--- src/rtl/slot_index_allocator.sv ---
// Free/used bitmap owner for a packet buffer: grants one slot index per cycle
// (lowest-first or round-robin) and absorbs up to NUM_FREE_PORTS releases per cycle.
`timescale 1ns/1ps
module slot_index_allocator #(
  parameter int unsigned NUM_ENTRIES    = 8,
  parameter int unsigned NUM_FREE_PORTS = 2,
  parameter int unsigned ROUND_ROBIN    = 0,
  parameter int unsigned IDX_W          = $clog2(NUM_ENTRIES),
  parameter int unsigned CNT_W          = $clog2(NUM_ENTRIES + 1)
) (
  input  logic                              clk,
  input  logic                              rst_n,
  input  logic                              alloc_req,
  output logic                              alloc_ready,
  output logic [IDX_W-1:0]                  alloc_index,
  input  logic [NUM_FREE_PORTS-1:0]         free_valid,
  input  logic [NUM_FREE_PORTS*IDX_W-1:0]   free_index,
  output logic [NUM_ENTRIES-1:0]            free_bitmap,
  output logic [CNT_W-1:0]                  free_count,
  output logic                              double_free_err
);

  logic [NUM_ENTRIES-1:0] bitmap_q, bitmap_d;
  logic [CNT_W-1:0]       count_q, count_d;
  logic [IDX_W-1:0]       ptr_q, ptr_d;
  logic                   err_q, err_d;

  logic [IDX_W-1:0]       start;
  logic                   any_found, hi_found;
  logic [IDX_W-1:0]       low_idx, hi_idx;
  logic                   grant;
  logic [NUM_ENTRIES-1:0] gnt_vec;
  logic [NUM_ENTRIES-1:0] rel_set;
  logic [CNT_W-1:0]       rel_cnt;
  logic [IDX_W-1:0]       fidx;

  // Search from registered state only: first free at/after start, else lowest free.
  always_comb begin
    start     = (ROUND_ROBIN != 0) ? ptr_q : '0;
    any_found = 1'b0;
    hi_found  = 1'b0;
    low_idx   = '0;
    hi_idx    = '0;
    for (int unsigned i = 0; i < NUM_ENTRIES; i++) begin
      if (bitmap_q[i] && !any_found) begin
        any_found = 1'b1;
        low_idx   = IDX_W'(i);
      end
      if (bitmap_q[i] && !hi_found && (i >= 32'(start))) begin
        hi_found = 1'b1;
        hi_idx   = IDX_W'(i);
      end
    end
    alloc_ready = |bitmap_q;
    alloc_index = hi_found ? hi_idx : low_idx;
  end

  // Releases: only used, in-range, not-yet-claimed indices count; anything else is an error.
  always_comb begin
    rel_set = '0;
    err_d   = 1'b0;
    fidx    = '0;
    for (int unsigned p = 0; p < NUM_FREE_PORTS; p++) begin
      if (free_valid[p]) begin
        fidx = free_index[p*IDX_W +: IDX_W];
        if (32'(fidx) >= NUM_ENTRIES) begin
          err_d = 1'b1;
        end else if (bitmap_q[fidx] || rel_set[fidx]) begin
          err_d = 1'b1;
        end else begin
          rel_set[fidx] = 1'b1;
        end
      end
    end
    rel_cnt = '0;
    for (int unsigned i = 0; i < NUM_ENTRIES; i++) begin
      rel_cnt = rel_cnt + CNT_W'(rel_set[i]);
    end
  end

  // Next state; a granted bit is free in bitmap_q so it can never also be in rel_set.
  always_comb begin
    grant   = alloc_req && alloc_ready;
    gnt_vec = '0;
    if (grant) begin
      gnt_vec[alloc_index] = 1'b1;
    end
    bitmap_d = (bitmap_q & ~gnt_vec) | rel_set;
    count_d  = count_q - CNT_W'(grant) + rel_cnt;
    ptr_d    = ptr_q;
    if ((ROUND_ROBIN != 0) && grant) begin
      ptr_d = (32'(alloc_index) == NUM_ENTRIES - 1) ? '0 : alloc_index + IDX_W'(1);
    end
  end

  always_ff @(posedge clk or negedge rst_n) begin
    if (!rst_n) begin
      bitmap_q <= '1;
      count_q  <= CNT_W'(NUM_ENTRIES);
      ptr_q    <= '0;
      err_q    <= 1'b0;
    end else begin
      bitmap_q <= bitmap_d;
      count_q  <= count_d;
      ptr_q    <= ptr_d;
      err_q    <= err_d;
    end
  end

  assign free_bitmap     = bitmap_q;
  assign free_count      = count_q;
  assign double_free_err = err_q;

endmodule

--- config.mk ---
export PLATFORM = asap7
export DESIGN_NAME = slot_index_allocator
export DESIGN_NICKNAME = d
export VERILOG_FILES = /design/src/rtl/slot_index_allocator.sv
export SDC_FILE = /design/constraint.sdc
export NUM_CORES = 1
export LEC_CHECK = 0
export BUFFER_PORTS_ARGS = -buffer_cell BUFx2_ASAP7_75t_R
export CORE_AREA = 1 1 8.3 8.5
export CORNER = TC
export CTS_CLUSTER_SIZE = 8
export DETAILED_ROUTE_END_ITERATION = 16
export DIE_AREA = 0 0 9.3 9.5
export PLACE_DENSITY = 0.62
export SYNTH_ARGS = -nofsm -noshare
export SYNTH_HDL_FRONTEND = slang
export SYNTH_SLANG_ARGS = --single-unit
--- constraint.sdc ---
# times in ps, capacitances in fF
create_clock -name clk -period 915 [get_ports clk]
set_input_delay 45.75 -clock clk [delete_from_list [all_inputs] [get_ports clk]]
set_output_delay 45.75 -clock clk [all_outputs]
set_load 0.5 [all_outputs]
==> run summary, run 1 <==
The flow ran to the end, and the final reports show no timing, DRC or antenna violations. The final wirelength is 416 um. The cell taking the most area after synthesis is DFFASRHQNx1. The synthesized area divided by synthesized cell count is 0.1174 sq um. For this run, the number of Yosys warnings is 1. For the finished layout, the period the worst path requires is 712.1 ps. The static leakage came out at 15.99 nW.

Timing would allow up to 1.404 GHz. The tree is rooted in a BUFx2. The count of antenna diodes in the layout is 0. The tightest min-delay check is of the input pin to async pin type. The reported net switching power came out at 0.00005258 W. The number of detailed-routing iterations run before antenna repair came out at 2. The power share of the sequential group is 32.1%. The maximum fanout encountered on the critical timing path came out at 9.

Of the total power, the clock network draws 8.1%. The number of buffers added on ports came out at 27. Leaving out fill and tap cells, the most frequent cell in the layout is BUFx2.

Yosys attributes the largest share of cell area to DFFASRHQNx1, AO21x1, FAx1, INVx1, AND2x2. The die outline area is 88.35 sq um. Dividing the detail-routed via count by the number of cells gives 6.271. The largest family of logic cells by synthesized area is simple AND/OR/NAND/NOR gates. The placed wire-length estimate after detailed placement came out at 337.8 um.

The via count of the first global-routing pass is 1526. The final number of hold-violating endpoints is 0. The power density over the cells came out at 5262 mW/mm^2. The count of placed standard cells including taps came out at 254. The remaining max-slew budget at the tightest pin came out at 63.55%. The floorplan step set the die height to 9.500 um. Buffers added to address setup during post-CTS repair amount to 0. The clock-pin slew of the registers on the worst-case setup and hold paths came out at 25 ps.

The kind of start point of the critical path is a flip-flop. The sequential-to-total area share from yosys stat is 24.26%. No sink is reached through more buffers than the 2 on the longest clock path. Compared with the post-synthesis result, the final layout area differs by 15.79%. TritonCTS built the clock tree. The routability congestion estimate from global placement came out at 0.5266.

The data required time at the worst endpoint came out at 952 ps. The endpoint of the worst-slack reg-to-reg timing path is free_count[3]$_DFF_PN1_. The post-route clock period utilization is 77.83%. The post-synthesis compound-gate area fraction came out at 21.61%. Leaving out fill and tap cells, the most frequent cells in the layout are BUFx2, INVx1, AO21x1. The post-detailed-route DRC marker count came out at 0. The combined global-route utilization of all metal layers came out at 6.079%. The synthesized netlist cell count is 173. Setup violations remaining at the end of the flow were counted as 0. The first global-routing pass estimated 689 um of wire. The post-cts repair resize count is 0. The final route contains 1618 vias. Measured along the x axis, the die boundary spans 9.300 um. The detail-routed net length per standard cell is 1.612 um.

The cell-internal power is 0.00007116 W. Summing the areas of all fa, ha and maj instances in the mapped netlist gives 6.676% of the synthesized area. The register bit total from synthesis is 13. The proportion of layout cells with a drive suffix above 1 is 33.82%. The mapped cell area came out at 20.31 sq um.

The switching share of power came out at 42.48%. Clock latency on the worst-skew pair, taken at its later pin, is 42 ps. The startpoint of the worst-slack reg-to-reg timing path is free_bitmap[0]$_DFF_PN1_. The largest net degree at the start of global routing came out at 15. VDD sags by at most 0.8414 mV. The number of DRC markers after the initial detailed-route iteration came out at 19. The share of power burned in combinational logic came out at 59.8%. The final setup skew is 2.734 ps. Across the run, the number of max-cap violations was 0. The post-layout instance count excluding filler cells is 258. The number of hold-repair buffers added at the cts stage came out at 0. During I/O placement, the number of pins put on the boundary was 28. The depth of the worst register-to-register path is 18. The endpoint kind of the worst setup timing path is a flip-flop. After Yosys synthesis, and, or, nand and nor cells account for 28.79% of the synthesized area. The clock sink count came out at 13. The number of routed nets with antenna violations is 0. The total congestion overflow is 0.

The final setup TNS is 0 ps. The xor and xnor fraction of the mapped netlist area came out at 6.317%. Data on the critical path arrives at its endpoint at 749 ps. Synthesis instantiated 32 different standard cells from the library. Setup repair after global routing left no endpoint under its margin. The setup check on the worst reg-to-reg path leaves a slack of 203 ps. The number of slew-limit violations in the final report is 0. Row generation in the floorplan step produced 27 rows. In the final design database the tool counted 222 nets. CTS built an H-tree with a depth of 1. For the pin with the worst max-slew slack, the measured transition is 116.6 ps. Once the floorplan was initialized, standard cells occupied 38.50% of the core. The core outline area came out at 52.75 sq um. The top-area cell type share of the netlist area came out at 24.26%. The worst setup path is of the flip-flop to flip-flop kind. The number of buffers created by CTS is 3.
layer usage:
metal / global-route usage [%] / vias up / wire, um / share of wire [%]
M7: 0 / - / 0 / 0
M6: 0 / 0 / 0 / 0
M5: 2.501 / 0 / 17 / 4.1
M4: 1.791 / 20 / 38 / 9.1
M3: 12.79 / 102 / 208 / 50
M2: 12.37 / 872 / 152 / 37
M1: - / 624 / - / -
worst max-delay path: stages, from the launching register on:
cell and delay, ps:
DFFASRHQNx1 95, INVx3 19, OA211x2 35, OA21x2 25, AO221x1 37, NOR3x1 18, AND2x2 30, AOI21x1 20
FAx1 67, FAx1 46, INVx1 19, FAx1 74, FAx1 32, INVx1 22, MAJx2 39, AND2x2 25
OA211x2 30, OR4x1 33, OR4x1 38
cell usage after synthesis, drive strengths merged:
master and instances:
OR5 1, AOI21 5, AO32 1, TIEHI 1, AO21 18, OA21 5
FA 6, OR2 1, XNOR2 4, NAND2 12, MAJ 1, NOR3 2
AO221 1, AND4 6, AND5 7, AND2 13, XOR2 4, INV 29
BUF 12, AND3 5, NOR2 7, OAI21 2, OR4 3, OR3 4
OA211 8, DFFASRHQN 13, AOI22 2
through the flow:
step                      hold WS, ps  worst slack, ps  utilization (%)  area [sq um]  total power [W]
after floorplan                 19.08            252.9                -         20.83        0.0001002
after detailed placement        57.33            207.8            44.03         23.23        0.0001143
final                           6.728            202.9            44.58         23.52        0.0001238
after CTS                       6.404            204.0            44.58         23.52        0.0001243
after global placement          56.77            212.9            44.03         23.23        0.0001147
after global routing            6.916            176.8            44.58         23.52        0.0001294
state kept, by name, summed over array words and instances (netlist names):
name and flops:
free_bitmap 8, double_free_err 1, free_count 4
worst max path at each step:
| stage | end | slack, ps | cells after the start | from |
|---|---|---|---|---|
| final | free_count[3]$_DFF_PN1_ | 203 | 18 | free_bitmap[0]$_DFF_PN1_ |
| after global placement | free_count[3]$_DFF_PN1_ | 213 | 18 | free_bitmap[0]$_DFF_PN1_ |
| after detailed placement | free_count[3]$_DFF_PN1_ | 208 | 18 | free_bitmap[0]$_DFF_PN1_ |
| after CTS | free_count[3]$_DFF_PN1_ | 204 | 18 | free_bitmap[0]$_DFF_PN1_ |
| after global routing | free_count[3]$_DFF_PN1_ | 177 | 18 | free_bitmap[1]$_DFF_PN1_ |
| after floorplan | free_count[3]$_DFF_PN1_ | 253 | 18 | free_bitmap[1]$_DFF_PN1_ |
power by group through the flow:
stage / logic, W / registers, W / clock network (W)
5_1_grt: 0.0000781 / 0.0000405 / 0.0000108
6_report: 0.0000740 / 0.0000397 / 0.0000101
3_3_place_gp: 0.0000744 / 0.0000403 / 0
4_1_cts: 0.0000745 / 0.0000395 / 0.0000103
2_1_floorplan: 0.0000675 / 0.0000327 / 0
3_5_place_dp: 0.0000742 / 0.0000401 / 0
layout make-up:
| class | instances | area [sq um] |
|---|---|---|
| Tie cell | 13 | 0.5686 |
| Sequential cell | 13 | 4.928 |
| Fill cell | 298 | 29.23 |
| Timing Repair Buffer | 27 | 1.968 |
| Inverter | 29 | 1.312 |
| Clock buffer | 4 | 0.2916 |
| Tap cell | 54 | 1.575 |
| Multi-Input combinational cell | 118 | 12.87 |
kinds of logic (layout without fill, tap and decap cells):
logic type / after synthesis / after routing
buffers and inverters: 41 / 60
DFF: 13 / 13
other: 1 / 13
and+or+nand+nor: 61 / 61
adders and majority gates: 7 / 7
xor gates and xnor gates: 8 / 8
AOI/OAI and AO/OA: 42 / 42
No activity file was read; power rests on OpenSTA's default activity.
==> run 2, diff against run 1 <==
==> config.mk (replaced) <==
export PLATFORM = asap7
export DESIGN_NAME = slot_index_allocator
export DESIGN_NICKNAME = d
export VERILOG_FILES = /design/src/rtl/slot_index_allocator.sv
export SDC_FILE = /design/constraint.sdc
export NUM_CORES = 1
export LEC_CHECK = 0
export ABC_AREA = 1
export BUFFER_PORTS_ARGS = -buffer_cell BUFx2_ASAP7_75t_R
export CORE_AREA = 1 1 9.3 9.5
export CORNER = TC
export CTS_CLUSTER_SIZE = 8
export DETAILED_ROUTE_END_ITERATION = 16
export DIE_AREA = 0 0 10.3 10.5
export PLACE_DENSITY = 0.63
export SYNTH_ARGS = -nofsm -noshare
export SYNTH_HDL_FRONTEND = slang
export SYNTH_SLANG_ARGS = --single-unit
==> constraint.sdc (replaced) <==
# times in ps, capacitances in fF
create_clock -name clk -period 598 [get_ports clk]
set_input_delay 29.9 -clock clk [delete_from_list [all_inputs] [get_ports clk]]
set_output_delay 29.9 -clock clk [all_outputs]
set_load 0.5 [all_outputs]
==> run 2 against run 1 <==
Sequential share of layout area shrank 5.0 points. Via count rose by 20%. Routed wire length is 28% higher. Synthesized area rose by 30%. Die area grew 22%. Register-to-register slack worse by 180 ps. Combinational power is 140% higher. Flip-flop and latch count is the same. Fmax grew 23%. Clock-buffer cell count unchanged. Final area rose by 31%. Critical path type unchanged.
==> run summary, run 2 <==
The run finished with clean final reports. In this run the clock root is driven by a BUFx2. The floorplan step set the die width to 10.30 um. The commonest cells after synthesis are INVx1, NAND2x1, NOR2x1, OAI21x1, DFFASRHQNx1. The data arrival time at the worst-slack endpoint is 603 ps. The data required time at the worst endpoint is 624 ps.

The highest cell delay on the worst timing path is 84 ps. Internal power comes to 0.0001361 W. Entering global routing, the biggest net connects 14 pins. Compared with the post-synthesis result, the final layout area differs by 17.34%. The number of placement rows is 31. In this run the deepest clock path goes through 2 buffers. The detail-routed net length per standard cell came out at 1.623 um. The remaining max-slew budget at the tightest pin came out at 62.53%. The worst setup path is launched from a flip-flop.

Among all flip-flop cells after synthesis, the most frequent one is DFFASRHQNx1. After detailed routing, the number of remaining DRC violations is 0. By instance count, the cell type seen most on the critical path is FAx1.

The number of DRC markers after the initial detailed-route iteration is 49. The power share of the sequential group came out at 24.0%. The post-route netlist has 36.33% of its cells at a drive strength greater than 1.

The clock drives 13 sinks. The tightest hold path in the finished design has a slack of 4.717 ps. The worst setup path is of the flip-flop to flip-flop kind. Counting the buffers created by CTS gives 3.

The switching share of power came out at 47.54%. The endpoint kind of the worst setup timing path is a flip-flop. The combined global-route utilization of all metal layers came out at 6.146%. Setup slack on the critical path of the routed design comes to 21.22 ps. The clock-pin slew of the registers on the worst-case setup and hold paths is 27 ps. The global-route track usage on M3 is 13.10%. On the critical path, the stage with the largest delay is an instance of DFFASRHQNx1. For this block, the routed nets add up to 534 um of wire. The cell family with the largest share of critical-path delay is adder cells. The top cell types in the final layout, fill and taps aside, are BUFx2, INVx1, NAND2x1, NOR2x1.

The top-area cell type share of the netlist area came out at 18.73%. VDD sags by at most 1.815 mV. The utilization after layout is 44.66%. The number of slew-limit violations in the final report came out at 0. The number of detailed-routing iterations run before antenna repair came out at 2. In this run the power spent charging and discharging nets is 0.0001234 W. The simple-gate share of the synthesized area came out at 41.55%. Across the routed clock network, the largest skew measured is 3.675 ps.

The synthesized netlist contains 34 unique library cells. The placed cell area came out at 29.45 sq um. The share of power burned in combinational logic is 67.8%. In the post-synthesis netlist, the biggest area contributors are DFFASRHQNx1, NAND2x1, NOR2x1, OAI21x1, NAND2x2. In this run the most used layer during global routing was M2. The number of max-capacitance violations reported came out at 0. The library cell used most frequently in the layout, excluding fill and tap cells, is BUFx2.

Walking the worst path, the cells encountered are AND2x2 -> NOR3x1 -> NOR2x1 -> NAND2x1 -> AOI21x1 -> AOI22x1 -> FAx1 -> FAx1 -> INVx1 -> FAx1 -> FAx1 -> INVx1 -> AO21x1 -> OAI21x1 -> OAI21x1 -> XOR2x1. OpenSTA, run right after detailed placement, puts the worst setup slack at -3.523 ps. The static leakage came out at 21.98 nW. The later pin in the worst-skew pair is clocked with a latency of 43 ps. The first global-routing pass estimated 859 um of wire. The total via count in the routed design is 1941. The number of routed nets with antenna violations is 0. Measured along the y axis, the die boundary spans 10.50 um. The final period demand of the worst path came out at 576.8 ps. The die outline area came out at 108.2 sq um. The final-report setup violation count is 0. The routability congestion estimate from global placement is 0.5458. The mapped cell area is 26.32 sq um. The fraction of registers with async set or reset after synthesis came out at 100.0%. In this run the count of I/O pins placed on the die edge is 28. Once layout is done, the placed cells without fillers occupy 30.88 sq um.

The pin slew with the least headroom to its limit is 119.9 ps. The maximum fanout encountered on the critical timing path is 6. The clock tree from TritonCTS is done.

The path class of the tightest hold or removal check is input pin to async pin. The starting utilization of the core area is 38.06%. The register bit total from synthesis is 13. The M4 routing resource usage after global routing came out at 1.653%. The per-cell via count in the routed design came out at 5.900. INVx1 is the most common cell in the netlist. Synthesis handed over a netlist of 220 instances. The achievable clock frequency came out at 1.734 GHz.

The xor and xnor fraction of the mapped netlist area is 4.377%. The flip-flop count of the largest register, all copies and words added is 8. The core outline area came out at 69.15 sq um.

The post-synthesis compound-gate area fraction came out at 17.17%. The synthesized area divided by synthesized cell count is 0.1196 sq um. After synthesis, the largest family of logic cells by area is simple AND/OR/NAND/NOR gates. The final setup TNS is 0 ps. The final number of hold-violating endpoints is 0.

The number of buffers added on ports is 27. The HPWL after detailed placement is 462.3 um. The count of nets after finishing came out at 285. The sequential-to-total area share from yosys stat came out at 18.73%. 0 antenna diodes ended up in the layout. After Yosys synthesis, full adders, half adders and majority gates account for 4.654% of the synthesized area.

The yosys synthesis warning count is 1. The H-tree depth reported by CTS is 1. The power density over the cells came out at 8403 mW/mm^2. Summed over all instances, the cell type with the most area after synthesis is DFFASRHQNx1.

The via count of the first global-routing pass is 1788. The total congestion overflow came out at 0. The M2 usage came out at 13.69%. The critical path contains buffers and inverters numbering 2 combined. The post-route clock period utilization came out at 96.45%. Of the total power, the clock network draws 8.2%.
-- run 2: cell count changes after synthesis, moves of 5 or more --
cell	previous run	this run
NAND2x1	12	23
AND3x1	5	10
AND4x1	6	0
AND5x1	7	0
AO21x1	18	8
INVx2	1	8
OA211x2	8	0
NAND3x1	0	5
NOR2x1	7	23
NAND2x2	0	10
NOR2x2	0	10
OAI21x1	2	14
-- run 2: cell families after synthesis --
group / after synthesis
fa+ha+maj: 6
simple gates: 102
compound gates: 40
buf+inv: 51
other cells: 1
xor+xnor: 7
flops: 13
-- run 2: per-stage QoR --
step	power, W	std cells
2_1_floorplan	0.0001942	232
3_3_place_gp	0.0002286	314
3_5_place_dp	0.0002290	314
4_1_cts	0.0002528	321
5_1_grt	0.0002710	329
6_report	0.0002595	329
-- run 2: final timing paths --
path,startpoint,endpoint,slack (ps),cells after the start
worst max register to register,free_bitmap[7]$_DFF_PN1_,free_count[3]$_DFF_PN1_,21,16
max in group asynchronous,rst_n,free_count[3]$_DFF_PN1_,549,2
worst max-delay path,free_bitmap[7]$_DFF_PN1_,free_count[3]$_DFF_PN1_,21,16
worst min register to register,free_count[0]$_DFF_PN0_,free_count[0]$_DFF_PN0_,71,1
worst min-delay path,rst_n,free_count[2]$_DFF_PN0_,5,2
min in group clk,free_valid[0],double_free_err$_DFF_PN0_,13,2
-- run 2: cell type report --
cell class,instances,area [sq um]
Timing Repair Buffer,42,3.266
Multi-Input combinational cell,155,17.89
Clock buffer,4,0.4228
Fill cell,384,38.27
Sequential cell,13,4.928
Tie cell,13,0.5686
Tap cell,62,1.808
Inverter,40,1.997
-- run 2: repair_timing --
item                                    4_1_cts  5_1_grt
pin swaps                                     1        4
endpoints found under the setup margin        1        2
resized for setup                             0        1
endpoints found under the hold margin        13        0
hold buffers                                  1        0
setup buffers                                 2        8
-- run 2: power by group through the flow --
| stage | registers, W | logic, W | clock network [W] |
|---|---|---|---|
| after global placement | 0.0000660 | 0.000163 | 0 |
| after detailed placement | 0.0000660 | 0.000163 | 0 |
| after global routing | 0.0000634 | 0.000185 | 0.0000221 |
| after floorplan | 0.0000607 | 0.000134 | 0 |
| final | 0.0000623 | 0.000176 | 0.0000212 |
| after CTS | 0.0000628 | 0.000169 | 0.0000214 |
-- run 2: per-layer routing --
| layer | wire (um) | vias up | part of all wire, % |
|---|---|---|---|
| M7 | 0 | - | 0 |
| M6 | 0 | 0 | 0 |
| M5 | 11 | 0 | 2.1 |
| M4 | 40 | 22 | 7.5 |
| M3 | 286 | 103 | 54 |
| M2 | 195 | 1065 | 37 |
| M1 | - | 751 | - |
-- run 2: worst register-to-register path, stage delays in order, from the launching register on --
cell	delay, ps
DFFASRHQNx1	84
AND2x2	37
NOR3x1	16
NOR2x1	15
NAND2x1	16
AOI21x1	23
AOI22x1	33
FAx1	70
FAx1	51
INVx1	21
FAx1	56
FAx1	27
INVx1	26
AO21x1	25
OAI21x1	14
OAI21x1	21
XOR2x1	23
==> run 3, diff against run 2 <==
--- a/config.mk
+++ b/config.mk
@@ -12,7 +12,6 @@
 export CTS_CLUSTER_SIZE = 8
 export DETAILED_ROUTE_END_ITERATION = 16
 export DIE_AREA = 0 0 10.3 10.5
-export PLACE_DENSITY = 0.63
 export SYNTH_ARGS = -nofsm -noshare
 export SYNTH_HDL_FRONTEND = slang
 export SYNTH_SLANG_ARGS = --single-unit
==> run 3 against run 2 <==
Global-route usage hardly changed. Critical path type unchanged. Register-to-register slack better by 2 ps. First-iteration DRC count shrank 27%. Cell count rose by 0.61%. Critical path depth did not move. Highest routed layer unchanged.
==> run summary, run 3 (synthesis results as in run 2) <==
The horizontal die dimension is 10.30 um. The post-layout instance count excluding filler cells came out at 331. The final period demand of the worst path came out at 575.2 ps. Summing all multi-input logic gate instances after layout gives 17.89 sq um. The power share of the sequential group came out at 24.2%.

The source-to-sink clock delay at the later pin of the worst-skew pair is 43 ps. The number of placed instances, taps included, is 315. The total area inside the core boundary comes to 69.15 sq um. The maximum number of buffers from clock root to sink is 2.

The number of routed nets with antenna violations came out at 0. Entering global routing, the biggest net connects 14 pins. The final wirelength is 529 um. The highest cell delay on the worst timing path came out at 85 ps.

The analysis attributes to net switching a power of 0.0001224 W. The remaining max-slew budget at the tightest pin came out at 63.15%. The share of power burned in combinational logic came out at 69.8%. The setup slack at placement is -0.5274 ps.

The number of buffers and inverters on the critical path is 2. The data arrival time at the worst-slack endpoint came out at 604 ps. The placed cell area came out at 29.54 sq um.

The number of antenna diodes in the final layout is 0. IR analysis of the VDD net gives a maximum drop of 1.621 mV. In this run the count of I/O pins placed on the die edge is 28.

Traced cell by cell, the critical path runs through NAND2x2 -> NAND3x1 -> NAND2x1 -> NOR2x2 -> AOI21x1 -> AOI22x1 -> FAx1 -> FAx1 -> INVx1 -> FAx1 -> FAx1 -> INVx1 -> AO21x1 -> OAI21x1 -> OAI21x1 -> XOR2x1. The routability congestion estimate from global placement is 0.5535. Summing over every cut layer, the via total after detailed routing is 1904. The worst setup path is launched from a flip-flop. With fillers left out, the area of the finished cells amounts to 30.98 sq um. The run finished with clean final reports.

The total power came out at 0.0002549 W. The per-cell via count in the routed design is 5.752. The number of slew-limit violations in the final report came out at 0. The first global-routing pass estimated 857 um of wire. The power density over the cells came out at 8226 mW/mm^2.

TritonCTS built the clock tree. Setup repair after global routing could not meet its margin everywhere. The via count of the first global-routing pass was 1833. The starting utilization of the core area came out at 38.06%.

The total congestion overflow is 0. The number of DRC markers after the initial detailed-route iteration came out at 36. The achievable clock frequency is 1.739 GHz. The number of fill cells in the layout is 410.

The endpoint kind of the worst setup timing path is a flip-flop. The number of max-capacitance violations reported came out at 0. The maximum fanout encountered on the critical timing path is 6.

In the layout the commonest cells are BUFx2, INVx1, NAND2x1, NOR2x1, BUFx3. The critical-path cell with the highest stage delay is DFFASRHQNx1. The critical path in this run is classified as flip-flop to flip-flop. The clock-pin slew of the registers on the worst-case setup and hold paths came out at 27 ps. The final-report setup violation count came out at 0. The post-route clock period utilization is 96.18%. The combined global-route utilization of all metal layers is 6.166%.

The proportion of layout cells with a drive suffix above 1 came out at 36.80%. The data required time at the worst endpoint came out at 626 ps. The relative contribution of the clock network to total power came out at 6.0%. The flip-flop count of the largest register, all copies and words added is 8. Once detailed placement completed, the half-perimeter wirelength came to 466.8 um. The area added between synthesis and finish came out at 17.73%. The number of detailed-routing iterations run before antenna repair is 3. The most frequent cell on the critical path is FAx1. The cell-internal power came out at 0.0001324 W. In this run the worst hold path is classified as input pin to async pin. The final number of hold-violating endpoints came to 0. CTS built an H-tree with a depth of 1. In this run the core area contains 31 standard-cell rows. The number of buffers added on ports came out at 27. The die outline area is 108.2 sq um.

The die span in y came out at 10.50 um. Leaving out fill and tap cells, the most frequent cell in the layout is BUFx2. The clock sink count is 13.

Across all setup checks in the final design, the least slack found is 22.82 ps. The cell family with the largest share of critical-path delay is adder cells. Registers take 4.928 sq um. The pin slew with the least headroom to its limit is 117.9 ps.

For the final database, setup skew stands at 4.285 ps. The static leakage is 22.14 nW. The number of buffers created by CTS is 3. The switching share of power is 48.03%. The detail-routed net length per standard cell is 1.598 um.

The cell sitting at the root of the clock tree is a BUFx2. In the routed design, unresolved DRC markers number 0. The count of nets after finishing came out at 287.
[run 3: cell count changes in the layout (fill, tap and decap cells not counted), sizes merged]
cell / previous run / this run
BUF: 46 / 48
[run 3: cell type report]
class	instances	area share [%]
Tap cell	62	5.835
Inverter	40	6.447
Clock buffer	4	0.9412
Sequential cell	13	15.91
Multi-Input combinational cell	155	57.74
Tie cell	13	1.835
Timing Repair Buffer	44	11.29
[run 3: final timing paths]
check                      slack [ps]  cells past startpoint                         to                     start
max reg2reg                        23                     16    free_count[3]$_DFF_PN1_  free_bitmap[5]$_DFF_PN1_
min reg2reg                        70                      1    free_count[0]$_DFF_PN0_   free_count[0]$_DFF_PN0_
max                                23                     16    free_count[3]$_DFF_PN1_  free_bitmap[5]$_DFF_PN1_
max in group asynchronous         547                      2   free_bitmap[0]$_DFF_PN1_                     rst_n
min in group clk                   12                      2  double_free_err$_DFF_PN0_             free_valid[0]
min                                 4                      2    free_count[2]$_DFF_PN0_                     rst_n
[run 3: through the flow]
| stage | utilization, % | setup TNS (ps) | hold slack [ps] |
|---|---|---|---|
| floorplan | - | 0 | 3.232 |
| CTS | 43.24 | 0 | 4.695 |
| global route | 44.80 | -2.724 | 5.064 |
| detailed placement | 42.72 | -0.5274 | 40.93 |
| global placement | 42.72 | 0 | 40.91 |
| finish | 44.80 | 0 | 4.141 |
[run 3: power groups by stage]
stage / clock network, W / registers [W] / logic [W]
2_1_floorplan: 0 / 0.0000607 / 0.000134
3_3_place_gp: 0 / 0.0000661 / 0.000164
3_5_place_dp: 0 / 0.0000660 / 0.000164
4_1_cts: 0.0000156 / 0.0000652 / 0.000165
5_1_grt: 0.0000164 / 0.0000627 / 0.000188
6_report: 0.0000154 / 0.0000617 / 0.000178
[run 3: per-layer routing]
metal / wire, um / vias up / global-route usage [%]
M7: 0 / - / 0
M6: 0 / 0 / 0
M5: 13 / 0 / 1.053
M4: 37 / 20 / 1.690
M3: 278 / 81 / 13.33
M2: 199 / 1050 / 13.56
M1: - / 753 / -
[run 3: what timing repair did]
| action | CTS | global route |
|---|---|---|
| setup endpoints to repair | 0 | 3 |
| setup buffers | 0 | 11 |
| endpoints found under the hold margin | 7 | 0 |
| gates resized for setup | 0 | 1 |
| hold buffers | 1 | 0 |
